This run uses the IHP SG13G2 PDK with a modified .lib file. The gates' delay, capacitance and power values were changed, so the results differ from those of the original IHP SG13G2. The other PDK files (.lef, .gds, wire RC) are unchanged.

`src/rtl/arith_pkg.sv`:
```
// Shared arithmetic datapath definitions.
//   state_e       : control states for the bit-serial arithmetic units
//   DEFAULT_WIDTH : default operand width
package arith_pkg;

  typedef enum logic [1:0] {
    IDLE  = 2'd0,
    SHIFT = 2'd1,
    DONE  = 2'd2
  } state_e;

  localparam int unsigned DEFAULT_WIDTH = 8;

endpackage

```
`src/rtl/full_subtractor.sv`:
```
// One-bit full subtractor: computes a - b - bin.
//   a, b : operand bits
//   bin  : borrow in
//   diff : difference bit
//   bout : borrow out
module full_subtractor (
  input  logic a,
  input  logic b,
  input  logic bin,
  output logic diff,
  output logic bout
);

  assign diff = a ^ b ^ bin;
  assign bout = (~a & b) | (~(a ^ b) & bin);

endmodule

```
`src/rtl/serial_subtractor.sv`:
```
// Bit-serial WIDTH-bit subtractor, LSB first, one bit per clock.
//   clk, rst   : clock, synchronous active-high reset
//   start      : request, only honoured in IDLE
//   a, b, bin  : operands and borrow-in, captured on an accepted start
//   busy       : high while bits are being processed
//   done       : one-cycle pulse when diff/bout become valid
//   diff, bout : (a - b - bin) mod 2^WIDTH and final borrow; held until next start
module serial_subtractor
  import arith_pkg::*;
#(
  parameter int unsigned WIDTH = DEFAULT_WIDTH
) (
  input  logic             clk,
  input  logic             rst,
  input  logic             start,
  input  logic [WIDTH-1:0] a,
  input  logic [WIDTH-1:0] b,
  input  logic             bin,
  output logic             busy,
  output logic             done,
  output logic [WIDTH-1:0] diff,
  output logic             bout
);

  localparam int unsigned CW = $clog2(WIDTH + 1);

  state_e           state_q, state_d;
  logic [WIDTH-1:0] a_sh_q, a_sh_d;
  logic [WIDTH-1:0] b_sh_q, b_sh_d;
  logic [WIDTH-1:0] diff_q, diff_d;
  logic             brw_q, brw_d;
  logic             bout_q, bout_d;
  logic [CW-1:0]    count_q, count_d;

  logic cell_diff;
  logic cell_bout;

  full_subtractor u_cell (
    .a    (a_sh_q[0]),
    .b    (b_sh_q[0]),
    .bin  (brw_q),
    .diff (cell_diff),
    .bout (cell_bout)
  );

  always_comb begin
    state_d = state_q;
    a_sh_d  = a_sh_q;
    b_sh_d  = b_sh_q;
    diff_d  = diff_q;
    brw_d   = brw_q;
    bout_d  = bout_q;
    count_d = count_q;
    case (state_q)
      IDLE: begin
        if (start) begin
          a_sh_d  = a;
          b_sh_d  = b;
          brw_d   = bin;
          diff_d  = '0;
          count_d = '0;
          state_d = SHIFT;
        end
      end
      SHIFT: begin
        // Shift/or form rather than a concatenation so WIDTH=1 elaborates.
        diff_d  = (diff_q >> 1) | (WIDTH'(cell_diff) << (WIDTH - 1));
        a_sh_d  = a_sh_q >> 1;
        b_sh_d  = b_sh_q >> 1;
        brw_d   = cell_bout;
        count_d = count_q + CW'(1);
        if (count_q == CW'(WIDTH - 1)) begin
          bout_d  = cell_bout;
          state_d = DONE;
        end
      end
      DONE: begin
        state_d = IDLE;
      end
      default: begin
        state_d = IDLE;
      end
    endcase
  end

  always_ff @(posedge clk) begin
    if (rst) begin
      state_q <= IDLE;
      a_sh_q  <= '0;
      b_sh_q  <= '0;
      diff_q  <= '0;
      brw_q   <= 1'b0;
      bout_q  <= 1'b0;
      count_q <= '0;
    end else begin
      state_q <= state_d;
      a_sh_q  <= a_sh_d;
      b_sh_q  <= b_sh_d;
      diff_q  <= diff_d;
      brw_q   <= brw_d;
      bout_q  <= bout_d;
      count_q <= count_d;
    end
  end

  assign busy = (state_q == SHIFT);
  assign done = (state_q == DONE);
  assign diff = diff_q;
  assign bout = bout_q;

endmodule

```
`config.mk`:
```
export PLATFORM = ihp-sg13g2
export DESIGN_NAME = serial_subtractor
export DESIGN_NICKNAME = d
export VERILOG_FILES = /design/src/rtl/arith_pkg.sv /design/src/rtl/full_subtractor.sv /design/src/rtl/serial_subtractor.sv
export SDC_FILE = /design/constraint.sdc
export NUM_CORES = 1
export LEC_CHECK = 0
export BUFFER_PORTS_ARGS = -buffer_cell sg13g2_buf_2
export CORE_MARGIN = 22
export CORE_UTILIZATION = 50
export DETAILED_ROUTE_END_ITERATION = 12
export GPL_ROUTABILITY_DRIVEN = 0
export LIB_FILES = /design/modified/sg13g2_stdcell_typ_1p20V_25C.lib
export PLACE_DENSITY = 0.7
export SYNTH_ARGS = -nofsm -noshare
export SYNTH_HDL_FRONTEND = slang
export SYNTH_HIERARCHICAL = 1
export SYNTH_SLANG_ARGS = --single-unit
```
`constraint.sdc`:
```
create_clock -name clk -period 1.53 [get_ports clk]
set_input_delay 0.306 -clock clk [delete_from_list [all_inputs] [get_ports clk]]
set_output_delay 0.306 -clock clk [all_outputs]
set_load 0.005 [all_outputs]
```
`ihp-sg13g2_excerpts/config.mk`:
```
# Some lines of ihp-sg13g2/config.mk
# The design's config.mk overrides what is set with ?=.
export DONT_USE_CELLS += \
sg13g2_lgcp_1 \
sg13g2_sighold \
sg13g2_slgcp_1 \
sg13g2_dfrbp_2
export IO_PLACER_V ?= Metal2
export IO_PLACER_H ?= Metal3
export CORE_MARGIN ?= 17.5
export PLACE_DENSITY ?= 0.65
export MIN_ROUTING_LAYER    ?= Metal2
export MAX_ROUTING_LAYER    ?= Metal5
```
`ihp-sg13g2_excerpts/tech.lef`:
```
# Some lines of ihp-sg13g2/lef/sg13g2_tech.lef
LAYER Metal1
  TYPE ROUTING ;
  DIRECTION HORIZONTAL ;
  PITCH 0.42 ;
  WIDTH 0.16 ;
END Metal1
LAYER Metal2
  TYPE ROUTING ;
  DIRECTION VERTICAL ;
  PITCH 0.48 ;
  WIDTH 0.20 ;
END Metal2
LAYER Metal3
  TYPE ROUTING ;
  DIRECTION HORIZONTAL ;
  PITCH 0.42 ;
  WIDTH 0.20 ;
END Metal3
LAYER Metal4
  TYPE ROUTING ;
  DIRECTION VERTICAL ;
  PITCH 0.48 ;
  WIDTH 0.20 ;
END Metal4
LAYER Metal5
  TYPE ROUTING ;
  DIRECTION HORIZONTAL ;
  PITCH 0.42 ;
  WIDTH 0.20 ;
END Metal5
# Some lines of ihp-sg13g2/lef/sg13g2_stdcell.lef
SITE CoreSite
  CLASS CORE ;
  SIZE 0.48 BY 3.78 ;
END CoreSite
```
`ihp-sg13g2_excerpts/setRC.tcl`:
```
# Some lines of ihp-sg13g2/setRC.tcl
# Resistance in kohm and capacitance in pF, per um of wire. Final timing uses extracted values instead.
set_layer_rc -layer Metal2 -resistance 2.53519E-03 -capacitance 1.69121E-04
set_layer_rc -layer Metal3 -resistance 1.54329E-03 -capacitance 1.82832E-04
set_layer_rc -layer Metal4 -resistance 6.31424E-04 -capacitance 1.66454E-04
set_layer_rc -layer Metal5 -resistance 6.84051E-04 -capacitance 8.57431E-05
set_wire_rc -signal -resistance 2.07259E-03 -capacitance 1.73072E-04
set_wire_rc -clock -resistance 2.48603E-03 -capacitance 1.44812E-04
```
`ihp-sg13g2_excerpts/modified/cells.lib`:
```
/* Modified .lib (not the original IHP SG13G2 values) */
/* Excerpt of the modified library that the flow read. It holds, for a selection of cell families,
   the type with the most total area after synthesis of run 1. It also covers part of the worst
   setup path after layout of run 1. Delay tables are given for some arcs of that path, cut to the
   rows and columns near its slews and loads. Further tables are examples, with their first few
   index points only. Other cells, attributes and tables are omitted. */
/* /design/modified/sg13g2_stdcell_typ_1p20V_25C.lib (modified) */
library (sg13g2_stdcell_typ_1p20V_25C) {
  delay_model : table_lookup;
  capacitive_load_unit (1,pf);
  leakage_power_unit : "1pW";
  time_unit : "1ns";
  voltage_unit : "1V";
  input_threshold_pct_fall : 50;
  input_threshold_pct_rise : 50;
  nom_voltage : 1.2;
  output_threshold_pct_fall : 50;
  output_threshold_pct_rise : 50;
  slew_lower_threshold_pct_fall : 20;
  slew_lower_threshold_pct_rise : 20;
  slew_upper_threshold_pct_fall : 80;
  slew_upper_threshold_pct_rise : 80;
  power_lut_template (POWER_7x7ds1) {
    variable_1 : input_transition_time;
    variable_2 : total_output_net_capacitance;
  }
  lu_table_template (TIMING_DELAY_7x7ds1) {
    variable_1 : input_net_transition;
    variable_2 : total_output_net_capacitance;
  }
  power_lut_template (passive_POWER_7x1ds1) {
    variable_1 : input_transition_time;
  }
  cell (sg13g2_a221oi_1) {
    area : 14.5152;
    cell_leakage_power : 105.764;
    pin (Y) {
      direction : "output";
      function : "!((A1*A2)+(B1*B2)+C1)";
      timing () {
        related_pin : "A1";
        timing_sense : negative_unate;
        timing_type : combinational;
        cell_rise (TIMING_DELAY_7x7ds1) {
          index_1 ("0.0186, 0.0966");
          index_2 ("0.001, 0.0234, 0.039");
          values ( \
            "0.085432, 0.24588, 0.355937", \
            "0.10811, 0.27024, 0.38057" \
          );
        }
      }
      internal_power () {
        related_pin : "C1";
        rise_power (POWER_7x7ds1) {
          index_1 ("0.0186, 0.0966");
          index_2 ("0.001, 0.0234");
          values ( \
            "0.00386995, 0.00419442", \
            "0.00372116, 0.00394626" \
          );
        }
      }
    }
    pin (A1) {
      direction : "input";
      capacitance : 0.00222491;
      rise_capacitance : 0.00220594;
      fall_capacitance : 0.00224389;
    }
    pin (A2) {
      direction : "input";
      capacitance : 0.00225185;
      rise_capacitance : 0.00228807;
      fall_capacitance : 0.00221564;
    }
    pin (B1) {
      direction : "input";
      capacitance : 0.0021934;
      rise_capacitance : 0.00218716;
      fall_capacitance : 0.00219964;
    }
    pin (B2) {
      direction : "input";
      capacitance : 0.00226544;
      rise_capacitance : 0.00231394;
      fall_capacitance : 0.00221696;
    }
    pin (C1) {
      direction : "input";
      capacitance : 0.00214193;
      rise_capacitance : 0.00220003;
      fall_capacitance : 0.00208382;
    }
  }
  cell (sg13g2_and3_1) {
    area : 12.7008;
    cell_leakage_power : 95.3303;
    pin (X) {
      direction : "output";
      function : "(A*B*C)";
      timing () {
        related_pin : "A";
        timing_sense : positive_unate;
        timing_type : combinational;
        cell_rise (TIMING_DELAY_7x7ds1) {
          index_1 ("0.0186, 0.0966, 0.174");
          index_2 ("0.001, 0.0234, 0.039");
          values ( \
            "0.0719203, 0.132406, 0.167577", \
            "0.09736, 0.158254, 0.193655", \
            "0.115879, 0.178002, 0.21342" \
          );
        }
      }
      internal_power () {
        related_pin : "C";
        rise_power (POWER_7x7ds1) {
          index_1 ("0.0186, 0.0966");
          index_2 ("0.001, 0.0234, 0.039");
          values ( \
            "0.00575774, 0.00596368, 0.00597274", \
            "0.00563316, 0.00584022, 0.00584672" \
          );
        }
      }
    }
    pin (A) {
      direction : "input";
      capacitance : 0.00187643;
      rise_capacitance : 0.00187116;
      fall_capacitance : 0.00188169;
    }
    pin (B) {
      direction : "input";
      capacitance : 0.00186066;
      rise_capacitance : 0.00189183;
      fall_capacitance : 0.00182949;
    }
    pin (C) {
      direction : "input";
      capacitance : 0.00186664;
      rise_capacitance : 0.00190669;
      fall_capacitance : 0.00182658;
    }
  }
  cell (sg13g2_buf_1) {
    area : 7.2576;
    pin (X) {
      direction : "output";
      function : "A";
      timing () {
        related_pin : "A";
        timing_sense : positive_unate;
        timing_type : combinational;
        cell_rise (TIMING_DELAY_7x7ds1) {
          index_1 ("0.0186, 0.0966, 0.174, 0.3294");
          index_2 ("0.001, 0.0234, 0.039, 0.0648");
          values ( \
            "0.0462218, 0.107243, 0.147769, 0.214662", \
            "0.0771661, 0.138782, 0.179374, 0.246162", \
            "0.0965228, 0.158824, 0.199339, 0.266239", \
            "0.123604, 0.188515, 0.228953, 0.295551" \
          );
        }
      }
    }
    pin (A) {
      direction : "input";
      capacitance : 0.00174281;
      rise_capacitance : 0.0017654;
      fall_capacitance : 0.00172022;
    }
  }
  cell (sg13g2_buf_2) {
    area : 9.072;
    pin (X) {
      direction : "output";
      function : "A";
      timing () {
        related_pin : "A";
        timing_sense : positive_unate;
        timing_type : combinational;
        cell_fall (TIMING_DELAY_7x7ds1) {
          index_1 ("0.0186, 0.0966");
          index_2 ("0.001, 0.0468, 0.078");
          values ( \
            "0.0567744, 0.113988, 0.146667", \
            "0.0905157, 0.148939, 0.181696" \
          );
        }
      }
    }
    pin (A) {
      direction : "input";
      capacitance : 0.00201683;
      rise_capacitance : 0.00205051;
      fall_capacitance : 0.00198315;
    }
  }
  cell (sg13g2_buf_8) {
    area : 23.5872;
    cell_leakage_power : 380.98;
    pin (X) {
      direction : "output";
      function : "A";
    }
    pin (A) {
      direction : "input";
      capacitance : 0.00659565;
      rise_capacitance : 0.00670581;
      fall_capacitance : 0.00648549;
    }
  }
  cell (sg13g2_dfrbpq_1) {
    area : 48.9888;
    cell_leakage_power : 331.835;
    pin (Q) {
      direction : "output";
      function : "IQ";
      timing () {
        related_pin : "CLK";
        timing_sense : non_unate;
        timing_type : rising_edge;
        cell_rise (TIMING_DELAY_7x7ds1) {
          index_1 ("0.0186, 0.0966");
          index_2 ("0.001, 0.0234");
          values ( \
            "0.126613, 0.17946", \
            "0.157045, 0.210359" \
          );
        }
      }
    }
    pin (CLK) {
      direction : "input";
      capacitance : 0.00246502;
      rise_capacitance : 0.00264272;
      fall_capacitance : 0.00225769;
      internal_power () {
        rise_power (passive_POWER_7x1ds1) {
          index_1 ("0.0186, 0.0966, 0.174");
          values ( \
            "0.00817463, 0.00788877, 0.00790831" \
          );
        }
      }
    }
    pin (D) {
      direction : "input";
      capacitance : 0.00126346;
      rise_capacitance : 0.00125448;
      fall_capacitance : 0.00127245;
    }
    pin (RESET_B) {
      direction : "input";
      capacitance : 0.00452713;
      rise_capacitance : 0.00453597;
      fall_capacitance : 0.00451976;
    }
    ff (IQ,IQN) {
      clear : "RESET_B'";
      clocked_on : "CLK";
      next_state : "D";
    }
  }
  cell (sg13g2_inv_1) {
    area : 5.4432;
    cell_leakage_power : 49.7725;
    pin (Y) {
      direction : "output";
      function : "!(A)";
      timing () {
        related_pin : "A";
        timing_sense : negative_unate;
        timing_type : combinational;
        cell_rise (TIMING_DELAY_7x7ds1) {
          index_1 ("0.0186, 0.0966");
          index_2 ("0.001, 0.0234, 0.039");
          values ( \
            "0.0187139, 0.0772562, 0.116605", \
            "0.0362484, 0.115915, 0.156831" \
          );
        }
      }
    }
    pin (A) {
      direction : "input";
      capacitance : 0.00246601;
      rise_capacitance : 0.00251051;
      fall_capacitance : 0.00242151;
    }
  }
  cell (sg13g2_mux2_1) {
    area : 18.144;
    cell_leakage_power : 118.243;
    pin (X) {
      direction : "output";
      function : "(!S*A0)+(S*A1)";
      timing () {
        related_pin : "A0";
        timing_sense : positive_unate;
        timing_type : combinational;
        cell_rise (TIMING_DELAY_7x7ds1) {
          index_1 ("0.0186, 0.0966, 0.174");
          index_2 ("0.001, 0.0234, 0.039");
          values ( \
            "0.0474351, 0.0898365, 0.116489", \
            "0.068758, 0.111359, 0.138069", \
            "0.083268, 0.126405, 0.153201" \
          );
        }
      }
    }
    pin (A0) {
      direction : "input";
      capacitance : 0.00258591;
      rise_capacitance : 0.0026254;
      fall_capacitance : 0.00254641;
    }
    pin (A1) {
      direction : "input";
      capacitance : 0.00268269;
      rise_capacitance : 0.00272202;
      fall_capacitance : 0.00264336;
    }
    pin (S) {
      direction : "input";
      capacitance : 0.00469679;
      rise_capacitance : 0.00473983;
      fall_capacitance : 0.00465375;
    }
  }
  cell (sg13g2_nand3b_1) {
    area : 12.7008;
    cell_leakage_power : 64.5715;
    pin (Y) {
      direction : "output";
      function : "!(!A_N*B*C)";
      timing () {
        related_pin : "A_N";
        timing_sense : positive_unate;
        timing_type : combinational;
        cell_rise (TIMING_DELAY_7x7ds1) {
          index_1 ("0.0186, 0.0966");
          index_2 ("0.001, 0.0234");
          values ( \
            "0.0472208, 0.10277", \
            "0.0759784, 0.132072" \
          );
        }
      }
    }
    pin (A_N) {
      direction : "input";
      capacitance : 0.00168915;
      rise_capacitance : 0.00171192;
      fall_capacitance : 0.00166637;
    }
    pin (B) {
      direction : "input";
      capacitance : 0.00225955;
      rise_capacitance : 0.00233988;
      fall_capacitance : 0.00217921;
    }
    pin (C) {
      direction : "input";
      capacitance : 0.00227228;
      rise_capacitance : 0.00236447;
      fall_capacitance : 0.00218008;
    }
  }
  cell (sg13g2_nor2_1) {
    area : 7.2576;
    pin (Y) {
      direction : "output";
      function : "!(A+B)";
      timing () {
        related_pin : "A";
        timing_sense : negative_unate;
        timing_type : combinational;
        cell_fall (TIMING_DELAY_7x7ds1) {
          index_1 ("0.0966, 0.174");
          index_2 ("0.001, 0.0234, 0.039");
          values ( \
            "0.0514367, 0.123247, 0.160424", \
            "0.0665129, 0.158645, 0.202051" \
          );
        }
      }
    }
    pin (A) {
      direction : "input";
      capacitance : 0.00203726;
      rise_capacitance : 0.00201816;
      fall_capacitance : 0.00205635;
    }
    pin (B) {
      direction : "input";
      capacitance : 0.00195577;
      rise_capacitance : 0.00200516;
      fall_capacitance : 0.00190638;
    }
  }
  cell (sg13g2_nor2b_1) {
    area : 9.072;
    cell_leakage_power : 52.1032;
    pin (Y) {
      direction : "output";
      function : "!(A+!B_N)";
    }
    pin (A) {
      direction : "input";
      capacitance : 0.00195873;
      rise_capacitance : 0.00200824;
      fall_capacitance : 0.00190922;
    }
    pin (B_N) {
      direction : "input";
      capacitance : 0.00151817;
      rise_capacitance : 0.00153841;
      fall_capacitance : 0.00149795;
    }
  }
  cell (sg13g2_o21ai_1) {
    area : 9.072;
    cell_leakage_power : 79.7832;
    pin (Y) {
      direction : "output";
      function : "!((A1+A2)*B1)";
      timing () {
        related_pin : "A1";
        timing_sense : negative_unate;
        timing_type : combinational;
        cell_rise (TIMING_DELAY_7x7ds1) {
          index_1 ("0.0186, 0.0966, 0.174");
          index_2 ("0.001, 0.0234, 0.039");
          values ( \
            "0.0715204, 0.239281, 0.354153", \
            "0.102023, 0.273954, 0.389129", \
            "0.121856, 0.303629, 0.419225" \
          );
        }
      }
    }
    pin (A1) {
      direction : "input";
      capacitance : 0.00222522;
      rise_capacitance : 0.00228636;
      fall_capacitance : 0.00216409;
    }
    pin (A2) {
      direction : "input";
      capacitance : 0.0022048;
      rise_capacitance : 0.00232818;
      fall_capacitance : 0.00208142;
    }
    pin (B1) {
      direction : "input";
      capacitance : 0.00211836;
      rise_capacitance : 0.00217775;
      fall_capacitance : 0.00205896;
    }
  }
  cell (sg13g2_or4_1) {
    area : 14.5152;
    cell_leakage_power : 63.2956;
    pin (X) {
      direction : "output";
      function : "(A+B+C+D)";
      timing () {
        related_pin : "A";
        timing_sense : positive_unate;
        timing_type : combinational;
        cell_rise (TIMING_DELAY_7x7ds1) {
          index_1 ("0.0186, 0.0966");
          index_2 ("0.001, 0.0234");
          values ( \
            "0.0695765, 0.141307", \
            "0.113949, 0.185522" \
          );
        }
      }
    }
    pin (A) {
      direction : "input";
      capacitance : 0.00194089;
      rise_capacitance : 0.00195076;
      fall_capacitance : 0.00193101;
    }
    pin (B) {
      direction : "input";
      capacitance : 0.00187286;
      rise_capacitance : 0.00189919;
      fall_capacitance : 0.00184654;
    }
    pin (C) {
      direction : "input";
      capacitance : 0.00184829;
      rise_capacitance : 0.00188653;
      fall_capacitance : 0.00181007;
    }
    pin (D) {
      direction : "input";
      capacitance : 0.00178672;
      rise_capacitance : 0.00186493;
      fall_capacitance : 0.00170851;
    }
  }
  cell (sg13g2_tiehi) {
    area : 7.2576;
    cell_leakage_power : 47.6142;
    pin (L_HI) {
      direction : "output";
      function : "1";
    }
  }
  cell (sg13g2_xnor2_1) {
    area : 14.5152;
    cell_leakage_power : 99.3312;
    pin (Y) {
      direction : "output";
      function : "!(A^B)";
      timing () {
        related_pin : "A";
        timing_sense : non_unate;
        timing_type : combinational;
        cell_rise (TIMING_DELAY_7x7ds1) {
          index_1 ("0.0186, 0.0966");
          index_2 ("0.001, 0.0234");
          values ( \
            "0.0505884, 0.173366", \
            "0.0762022, 0.203282" \
          );
        }
      }
    }
    pin (A) {
      direction : "input";
      capacitance : 0.00539692;
      rise_capacitance : 0.00542878;
      fall_capacitance : 0.00536506;
    }
    pin (B) {
      direction : "input";
      capacitance : 0.00488478;
      rise_capacitance : 0.00490523;
      fall_capacitance : 0.00486433;
    }
  }
}
```
The following results are with the modified .lib, not the original.
Cells and area after synthesis of run 1, for the excerpt's cell types
- instances and area (cell ; number ; area (µm²)):
    dfrbpq_1 ; 32 ; 1567.6
    a221oi_1 ; 15 ; 217.7
    and3_1 ; 15 ; 190.5
    nand3b_1 ; 15 ; 190.5
    o21ai_1 ; 13 ; 117.9
    inv_1 ; 20 ; 108.9
    buf_8 ; 3 ; 70.8
    nor2b_1 ; 6 ; 54.4
    buf_1 ; 7 ; 50.8
    nor2_1 ; 6 ; 43.5
    buf_2 ; 4 ; 36.3
    mux2_1 ; 2 ; 36.3
    xnor2_1 ; 2 ; 29.0
    or4_1 ; 1 ; 14.5
    tiehi ; 1 ; 7.3
    other types (13) ; 60 ; 522.4
    total ; 202 ; 3258.5

Slew, load and delay along the final worst setup path of run 1
With extracted wires. A load is pins plus wire; the timer also models wire resistance, so a delay can differ from the table's value at that load.
- kind: flip-flop to output port
- clock arrival at the launching flip-flop: 0.1949 ns
- arcs (cell ; timing arc ; transitions ; wire delay to the input (ns) ; input slew (ns) ; fanout ; load (pF) ; arc delay (ns)):
    dfrbpq_1 ; CLK to Q ; rise to rise ; 0.0000 ; 0.0331 ; 2 ; 0.0061 ; 0.1442
    buf_1 ; A to X ; rise to rise ; 0.0000 ; 0.0286 ; 8 ; 0.0250 ; 0.1153
    buf_1 ; A to X ; rise to rise ; 0.0003 ; 0.1002 ; 8 ; 0.0312 ; 0.1597
    nor2_1 ; A to Y ; rise to fall ; 0.0006 ; 0.1239 ; 1 ; 0.0050 ; 0.0710
    buf_2 ; A to X ; fall to fall ; 0.0001 ; 0.0451 ; 1 ; 0.0072 ; 0.0760
- arrival time: 0.7621 ns
- required time: 1.2240 ns
- slack: 0.4619 ns

The following results are with the modified .lib, not the original.
==> impl_metrics.toml, run 1 <==
[synthesis]
synth_top_area_share = 0.481
synth_area_leaders = "dfrbpq_1 (48%), a221oi_1 (6.7%), and3_1 (5.8%)"
ys_ff_latch = 32
top_ff_cell_synth = "dfrbpq_1"
synth_area_mm2 = 0.00326
yosysSeqAreaShare = 0.481
synth_cell_types = 28
ys.warnings.count = 4
synth.most_common_cell = "dfrbpq_1"
synth_cells = 202
synth_common_cells = "dfrbpq_1 (32), nand2_1 (26), inv_1 (20)"
synth_area_leader_cell = "dfrbpq_1"
postSynthAreaPerCell_um2 = 16.1

[cts]
max-clock-path-buffers = 2
tritoncts_num_sinks = 32
clk_root_buffer_cell = "buf_4"
clk_latency_ns = 0.20
path_clk_slew_ns = 0.03
cts-resized-gates = 0
cts_tree = "built"
htree_num_levels = 3
ctsHoldBuffers = 0
postCtsSetupBuffers = 0
cts-buffers-inserted = 9

[cells_and_area]
diodes = 0
post-route-util = 0.599
area_growth_syn_to_layout_pct = 17.8
final_layout_size_suffix_gt1_frac = 0.152
nets = 298
design_area_final_mm2 = 0.00384

[run]
drv_cap = 0

[drt]
drt-wirelength-per-cell_um = 21.2
drt-pass1-iter-count = 4
via_count = 1505
route.detailed.drc = 0
postRouteAntennaNets = 0
route.metal3.wl_um = 2550
detailedRoute.firstIterationViolations = 110
metal4WireLength_um = 38
drt_wl_total_um = 5840
routedLengthmetal2_um = 3260
viasPerCell = 5.45

[sta]
min_period_ns = 1.07
slew_headroom = 0.923
fmax_mhz = 936
timing_max_transition_violations_final = 0
worstMarginPinSlew_ns = 0.194
finalWorstSetupSlack_ns = 0.462
fin_skew_ns = 0.00500
timing.final.crit_share = 0.698
setup_total_negative_slack_ns = 0
drv_fanout = 0
finalHoldViolCount = 0
rsz0062_at_grt = "no"
final-setup-viol-count = 0

[power_and_ir_drop]
pwr_density_cell_mw_per_mm2 = 345
power.ir.vdd_worst_v = 0.00277
power.total_uw = 1330
power.static_leakage_uw = 0.132

[critical_path]
critical_path_class = "flip-flop to output port"
critPathLaunchType = "flip-flop"
worst_setup_path_end_kind = "output port"
crit_fanout = 8
worst-endpoint-required_ns = 1.22
critPathArrivalTime_ns = 0.76

[floorplan]
rows = 21
die_x_um = 125
die_area_mm2 = 0.0156
die_y_um = 125
initial_utilization = 0.509
well_tap_count = 0
io-pin-count = 31
fp.coreArea_mm2 = 0.00640

[min_path]
timing.hold.worst.class = "flip-flop to flip-flop"

[run_status]
outcome = "completed"

[grt]
global_route.usage.total = 0.0557
first_global_vias = 1566
grt_start_max_net_pins = 9
grt_first_pass_wirelength_um = 9560
grt_remaining_overflow = 0
antenna_found_initial = 0

[placed_design]
portBuffers = 30
detailed_place_hpwl_um = 4530
pre_cts_ws_ns = 0.535
placement.cell_area_mm2 = 0.00371
worst max-delay path, stage by stage (launching register included):
cell and delay, ns:
dfrbpq_1 0.14, buf_1 0.12, buf_1 0.16, nor2_1 0.07, buf_2 0.08
layout by cell type (no fill, tap or decap), types with 10 or more instances in the layout:
master,netlist,final
nand3b_1,15,15
and3_1,15,15
o21ai_1,13,13
a21oi_1,10,10
a221oi_1,15,15
tiehi,1,32
dfrbpq_1,32,32
nand2_1,26,26
inv_1,20,20
buf_2,4,30
buf_1,7,21
state kept, by name, summed over array words and instances, names as in the netlist:
register,count
state_q,2
b_sh_q,8
brw_q,1
diff,8
a_sh_q,8
bout,1
count_q,4
logic make-up (layout without fill, tap and decap cells):
family / Yosys count / in the layout / share of synthesized area
other: 1 / 32 / 0.00223
muxes: 2 / 2 / 0.0111
buffers and inverters: 39 / 82 / 0.0997
DFF: 32 / 32 / 0.481
and+or+nand+nor: 84 / 84 / 0.252
AOI/OAI and AO/OA: 42 / 42 / 0.145
xor gates and xnor gates: 2 / 2 / 0.00891
power by group:
part	internal [uW]	switching, uW
sequential	875	16.1
combinational	48.8	71.8
clock	137	177
total	1060	265
cell type report:
class / count / area, um^2
fillers: 366 / 2560
flip-flops and latches: 32 / 1570
tie cells: 32 / 232
clock buffers: 9 / 131
inverters: 22 / 123
multi-input cells: 130 / 1360
repair buffers: 51 / 425
per-layer routing:
| layer | global-route usage | share of wire | vias up |
|---|---|---|---|
| Metal1 | - | - | 838 |
| Metal2 | 0.140 | 0.56 | 655 |
| Metal3 | 0.0888 | 0.44 | 12 |
| Metal4 | 0 | 0.0065 | 0 |
| Metal5 | 0 | 0 | - |
per-stage QoR:
stage	cells	hold WS, ns
3_3_place_gp	267	0.222
4_1_cts	276	0.235
5_1_grt	276	0.234
3_5_place_dp	267	0.227
2_1_floorplan	233	0.217
6_report	276	0.235
path summary, 6_finish.rpt:
check,start,endpoint,slack (ns),cells after the start
worst min register to register,diff[5],diff[4],0.23,2
worst min-delay path,diff[5],diff[4],0.23,2
worst max register to register,state_q[0],b_sh_q[3],0.54,6
worst max-delay path,state_q[0],done,0.46,4
(Power assumes the default switching activity.)
==> inputs of run 2 (changes only) <==
Clock period 1.53 ns to 1.1 ns, I/O delays scaled along.
The following results are with the modified .lib, not the original.
==> impl_metrics.toml, run 2 (same netlist as run 1, synthesis figures left out) <==
[run_status]
outcome = "completed"

[critical_path]
r2r_cells = 5
worst_setup_path_end_kind = "output port"
cpLargestDelayFamily = "buffers and inverters"
cp-startpoint = "state_q[1]"
buf_inv_stages_crit_path = 4
cell_count_along_the_critical_path = 5
cp_cell_sequence = "buf_1 -> inv_2 -> buf_1 -> nor2_1 -> buf_2"
critical_path_class = "flip-flop to output port"
rr_endpoint = "diff[3]"
worstReg2RegStart = "state_q[0]"
reg2reg_setup_slack_ns = 0.20
worst-endpoint-required_ns = 0.88
critPathLaunchType = "flip-flop"
timing.critical_path.to = "done"
cp_slowest_stage_delay_ns = 0.15
critical_path.most_common_cell = "buf_1"
critPathArrivalTime_ns = 0.79
crit_fanout = 7
worst_path_max_delay_cell = "dfrbpq_1"

[power_and_ir_drop]
switching_power_uw = 373
switching_share = 0.202
power.ir.vdd_worst_v = 0.00417
power.static_leakage_uw = 0.132
power.internal_uw = 1480
combPwrFrac = 0.091
power.sequential.fraction = 0.671
pwr_density_cell_mw_per_mm2 = 480
power.share.clock = 0.238
power.total_uw = 1850

[cts]
postCtsSetupBuffers = 0
cts-resized-gates = 0
clk_latency_ns = 0.20
cts-buffers-inserted = 9
max-clock-path-buffers = 2
tritoncts_num_sinks = 32
ctsHoldBuffers = 0
clk_root_buffer_cell = "buf_4"
cts_tree = "built"
path_clk_slew_ns = 0.03
htree_num_levels = 3

[min_path]
timing.hold.worst.class = "input pin to flip-flop"

[sta]
fin_skew_ns = 0.00475
timing_max_transition_violations_final = 0
min_period_ns = 1.01
timing.final.crit_share = 0.917
worstMarginPinSlew_ns = 0.192
drv_fanout = 0
finalHoldViolCount = 0
setup_total_negative_slack_ns = 0
fmax_mhz = 991
rsz0062_at_grt = "no"
final-setup-viol-count = 0
slew_headroom = 0.924

[grt]
grt_first_pass_wirelength_um = 9630
grt.busiest_layer = "Metal2"
metal2_usage = 0.147
antenna_found_initial = 0
grt_start_max_net_pins = 9
global_route.usage.total = 0.0562
first_global_vias = 1538
grt_remaining_overflow = 0
globalRoutemetal4Util = 0
gr-usage-metal3 = 0.0856

[placed_design]
detailed_place_hpwl_um = 4780
placedCellCount = 269
portBuffers = 30

[run]
drv_cap = 0

[cells_and_area]
area_growth_syn_to_layout_pct = 18.3
final_cell_mix = "dfrbpq_1 (32), tiehi (32), buf_2 (31)"
nets = 300
diodes = 0
final.fill_count = 365
post-route-util = 0.602
finish.cell_count_without_fillers = 278
final_layout_size_suffix_gt1_frac = 0.155

[floorplan]
fp.coreArea_mm2 = 0.00640
initial_utilization = 0.509
io-pin-count = 31
well_tap_count = 0
rows = 21
die_x_um = 125
die_area_mm2 = 0.0156
die_y_um = 125

[drt]
viasPerCell = 5.49
route.detailed.drc = 0
postRouteAntennaNets = 0
drt-pass1-iter-count = 4
drt_wl_total_um = 6010
drt-wirelength-per-cell_um = 21.6
detailedRoute.firstIterationViolations = 46
via_count = 1525
==> run 2: changes by cell type in the layout (fill, tap and decap cells not counted), sizes merged <==
cell,previous run,this run
buf,60,62
==> run 2: routing by layer <==
| metal | up-vias | wire [um] |
|---|---|---|
| Metal5 | - | 0 |
| Metal3 | 22 | 2510 |
| Metal4 | 0 | 100 |
| Metal2 | 657 | 3400 |
| Metal1 | 846 | - |
==> run 2: how the worst min path moves through the flow <==
stage / startpoint / end / slack (ns) / cells past startpoint
after floorplan: b_sh_q[1] / b_sh_q[1] / 0.22 / 2
after global placement: diff[5] / diff[4] / 0.22 / 2
after detailed placement: diff[5] / diff[4] / 0.23 / 2
after CTS: b[0] / b_sh_q[0] / 0.16 / 3
after global routing: b[2] / b_sh_q[2] / 0.15 / 3
final: b[0] / b_sh_q[0] / 0.16 / 3
==> run 2: power by group through the flow <==
stage	Sequential [uW]	Clock [uW]	Combinational (uW)
detailed placement	1250	0	166
global route	1250	489	195
global placement	1250	0	162
finish	1240	440	168
CTS	1240	453	167
floorplan	1240	0	120
==> run 2: final cells by class <==
type                       count  area [um^2]  share of cell area
tie                           32          232              0.0603
clock buffer                   9          131              0.0339
inverter                      22          123              0.0320
timing repair buffer          53          441               0.114
multi-input combinational    130         1360               0.353
sequential                    32         1570               0.407
==> run 2: metrics by stage <==
step | area [um^2] | setup WS (ns) | hold slack [ns]
3_5_place_dp | 3720 | 0.177 | 0.226
4_1_cts | 3850 | 0.0782 | 0.157
2_1_floorplan | 3480 | 0.387 | 0.217
6_report | 3850 | 0.0912 | 0.165
3_3_place_gp | 3720 | 0.230 | 0.224
5_1_grt | 3850 | 0.00787 | 0.150
==> run 2: worst reg2reg max path, delay by kind of cell (launching register included) <==
family	cells	stage delay (ns)
AO/OA/AOI/OAI	2	0.17
buffers and inverters	2	0.29
flip-flops	1	0.19
AND/OR/NAND/NOR	1	0.14
==> inputs of run 3 (changes only) <==
==> constraint.sdc (replaced) <==
create_clock -name clk -period 1.1 [get_ports clk]
set_input_delay 0 -clock clk [delete_from_list [all_inputs] [get_ports clk]]
set_output_delay 0 -clock clk [all_outputs]
set_load 0.005 [all_outputs]
The following results are with the modified .lib, not the original.
==> impl_metrics.toml, run 3 (same netlist as run 1, synthesis figures left out) <==
[min_path]
timing.hold.worst.class = "input pin to flip-flop"

[critical_path]
buf_inv_stages_crit_path = 3
cp_slowest_stage_delay_ns = 0.18
crit_fanout = 8
critical_path.most_common_cell = "buf_1"
cp_cell_sequence = "buf_1 -> buf_1 -> buf_1 -> o21ai_1 -> a21oi_1"
cpLargestDelayFamily = "buffers and inverters"
critPathLaunchType = "flip-flop"
critPathArrivalTime_ns = 0.99
worst_setup_path_end_kind = "flip-flop"
critical_path_class = "flip-flop to flip-flop"
worst-endpoint-required_ns = 1.19
worst_path_max_delay_cell = "dfrbpq_1"

[cts]
tritoncts_num_sinks = 32
path_clk_slew_ns = 0.03
htree_num_levels = 3
clk_root_buffer_cell = "buf_4"
cts-buffers-inserted = 9
max-clock-path-buffers = 2
cts_tree = "built"
clk_latency_ns = 0.20

[power_and_ir_drop]
switching_share = 0.201
power.static_leakage_uw = 0.120
power.internal_uw = 1500
power.share.clock = 0.235
combPwrFrac = 0.103
power.sequential.fraction = 0.662
switching_power_uw = 378
pwr_density_cell_mw_per_mm2 = 455
power.ir.vdd_worst_v = 0.00357

[grt]
global_route.usage.total = 0.0579
grt_remaining_overflow = 0
first_global_vias = 1732
antenna_found_initial = 0
grt_start_max_net_pins = 9
grt_first_pass_wirelength_um = 10000

[drt]
route.metal3.wl_um = 2640
drt_wl_total_um = 6100
drt-pass1-iter-count = 4
routedLengthmetal2_um = 3370
route.detailed.drc = 0
metal4WireLength_um = 87
postRouteAntennaNets = 0
viasPerCell = 5.54
detailedRoute.firstIterationViolations = 77
drt-wirelength-per-cell_um = 20.7
via_count = 1628

[placed_design]
portBuffers = 30
detailed_place_hpwl_um = 4510
pre_cts_ws_ns = 0.228

[cells_and_area]
diodes = 0
multi_input_area_mm2 = 0.00136
area_growth_syn_to_layout_pct = 26.5
final_layout_size_suffix_gt1_frac = 0.143
final.fill_count = 351
post-route-util = 0.644
nets = 316
sequential_cell_area_mm2 = 0.00157
final_cell_mix = "dfrbpq_1 (32), tiehi (32), buf_2 (30)"

[run]
drv_cap = 0

[floorplan]
fp.coreArea_mm2 = 0.00640
die_y_um = 125
well_tap_count = 0
io-pin-count = 31
die_x_um = 125
rows = 21
die_area_mm2 = 0.0156
initial_utilization = 0.509

[sta]
fmax_mhz = 1120
setup_total_negative_slack_ns = 0
worstMarginPinSlew_ns = 0.212
drv_fanout = 0
rsz0062_at_grt = "no"
final-setup-viol-count = 0
finalWorstSetupSlack_ns = 0.204
min_period_ns = 0.896
finalHoldViolCount = 0
timing.final.crit_share = 0.815
fin_skew_ns = 0.00441
timing_max_transition_violations_final = 0
slew_headroom = 0.915

[run_status]
outcome = "completed"
run 3: changes by cell type in the layout (fill, tap and decap cells not counted), sizes merged:
| cell | change |
|---|---|
| dlygate4sd3 | +17 |
| buf | -1 |
run 3: final cells by class:
class                   count  area share
clock buffers               9      0.0317
inverters                  22      0.0299
multi-input cells         130       0.330
flip-flops and latches     32       0.380
tie cells                  32      0.0563
repair buffers             69       0.172
run 3: worst paths after layout:
kind | end | from | slack, ns | cells past startpoint
setup / recovery | diff[2] | state_q[1] | 0.20 | 5
hold / removal | a_sh_q[7] | a[7] | 0.008 | 3
setup reg to reg | diff[2] | state_q[1] | 0.20 | 5
hold reg to reg | a_sh_q[5] | a_sh_q[5] | 0.24 | 2
run 3: what timing repair did:
action	in CTS	in global routing
resized for setup	0	0
hold buffers	17	0
setup buffers	0	0
endpoints found under the hold margin	17	0
run 3: worst min-delay path: cells and delay by family:
| kind | cells | cell delay [ns] |
|---|---|---|
| AOI/OAI and AO/OA | 2 | 0.12 |
| buffers and inverters | 1 | 0.06 |
run 3: per-layer routing:
layer	vias up	share of wire	global-route usage
Metal5	-	0	0
Metal4	0	0.014	0
Metal3	20	0.43	0.0847
Metal2	732	0.55	0.156
Metal1	876	-	-
run 3: power by group through the flow:
stage	combinational (uW)	clock (uW)	sequential, uW
2_1_floorplan	120	0	1240
3_3_place_gp	165	0	1250
3_5_place_dp	164	0	1250
4_1_cts	191	450	1240
5_1_grt	221	493	1240
6_report	193	440	1240
run 3: metrics by stage:
step	std cells	hold slack (ns)	total power (uW)	cell area [um^2]
4_1_cts	294	0.000294	1880	4120
5_1_grt	294	0.000794	1960	4120
2_1_floorplan	233	0.0835	1360	3480
6_report	294	0.00821	1870	4120
3_3_place_gp	268	0.142	1420	3710
3_5_place_dp	268	0.140	1420	3710
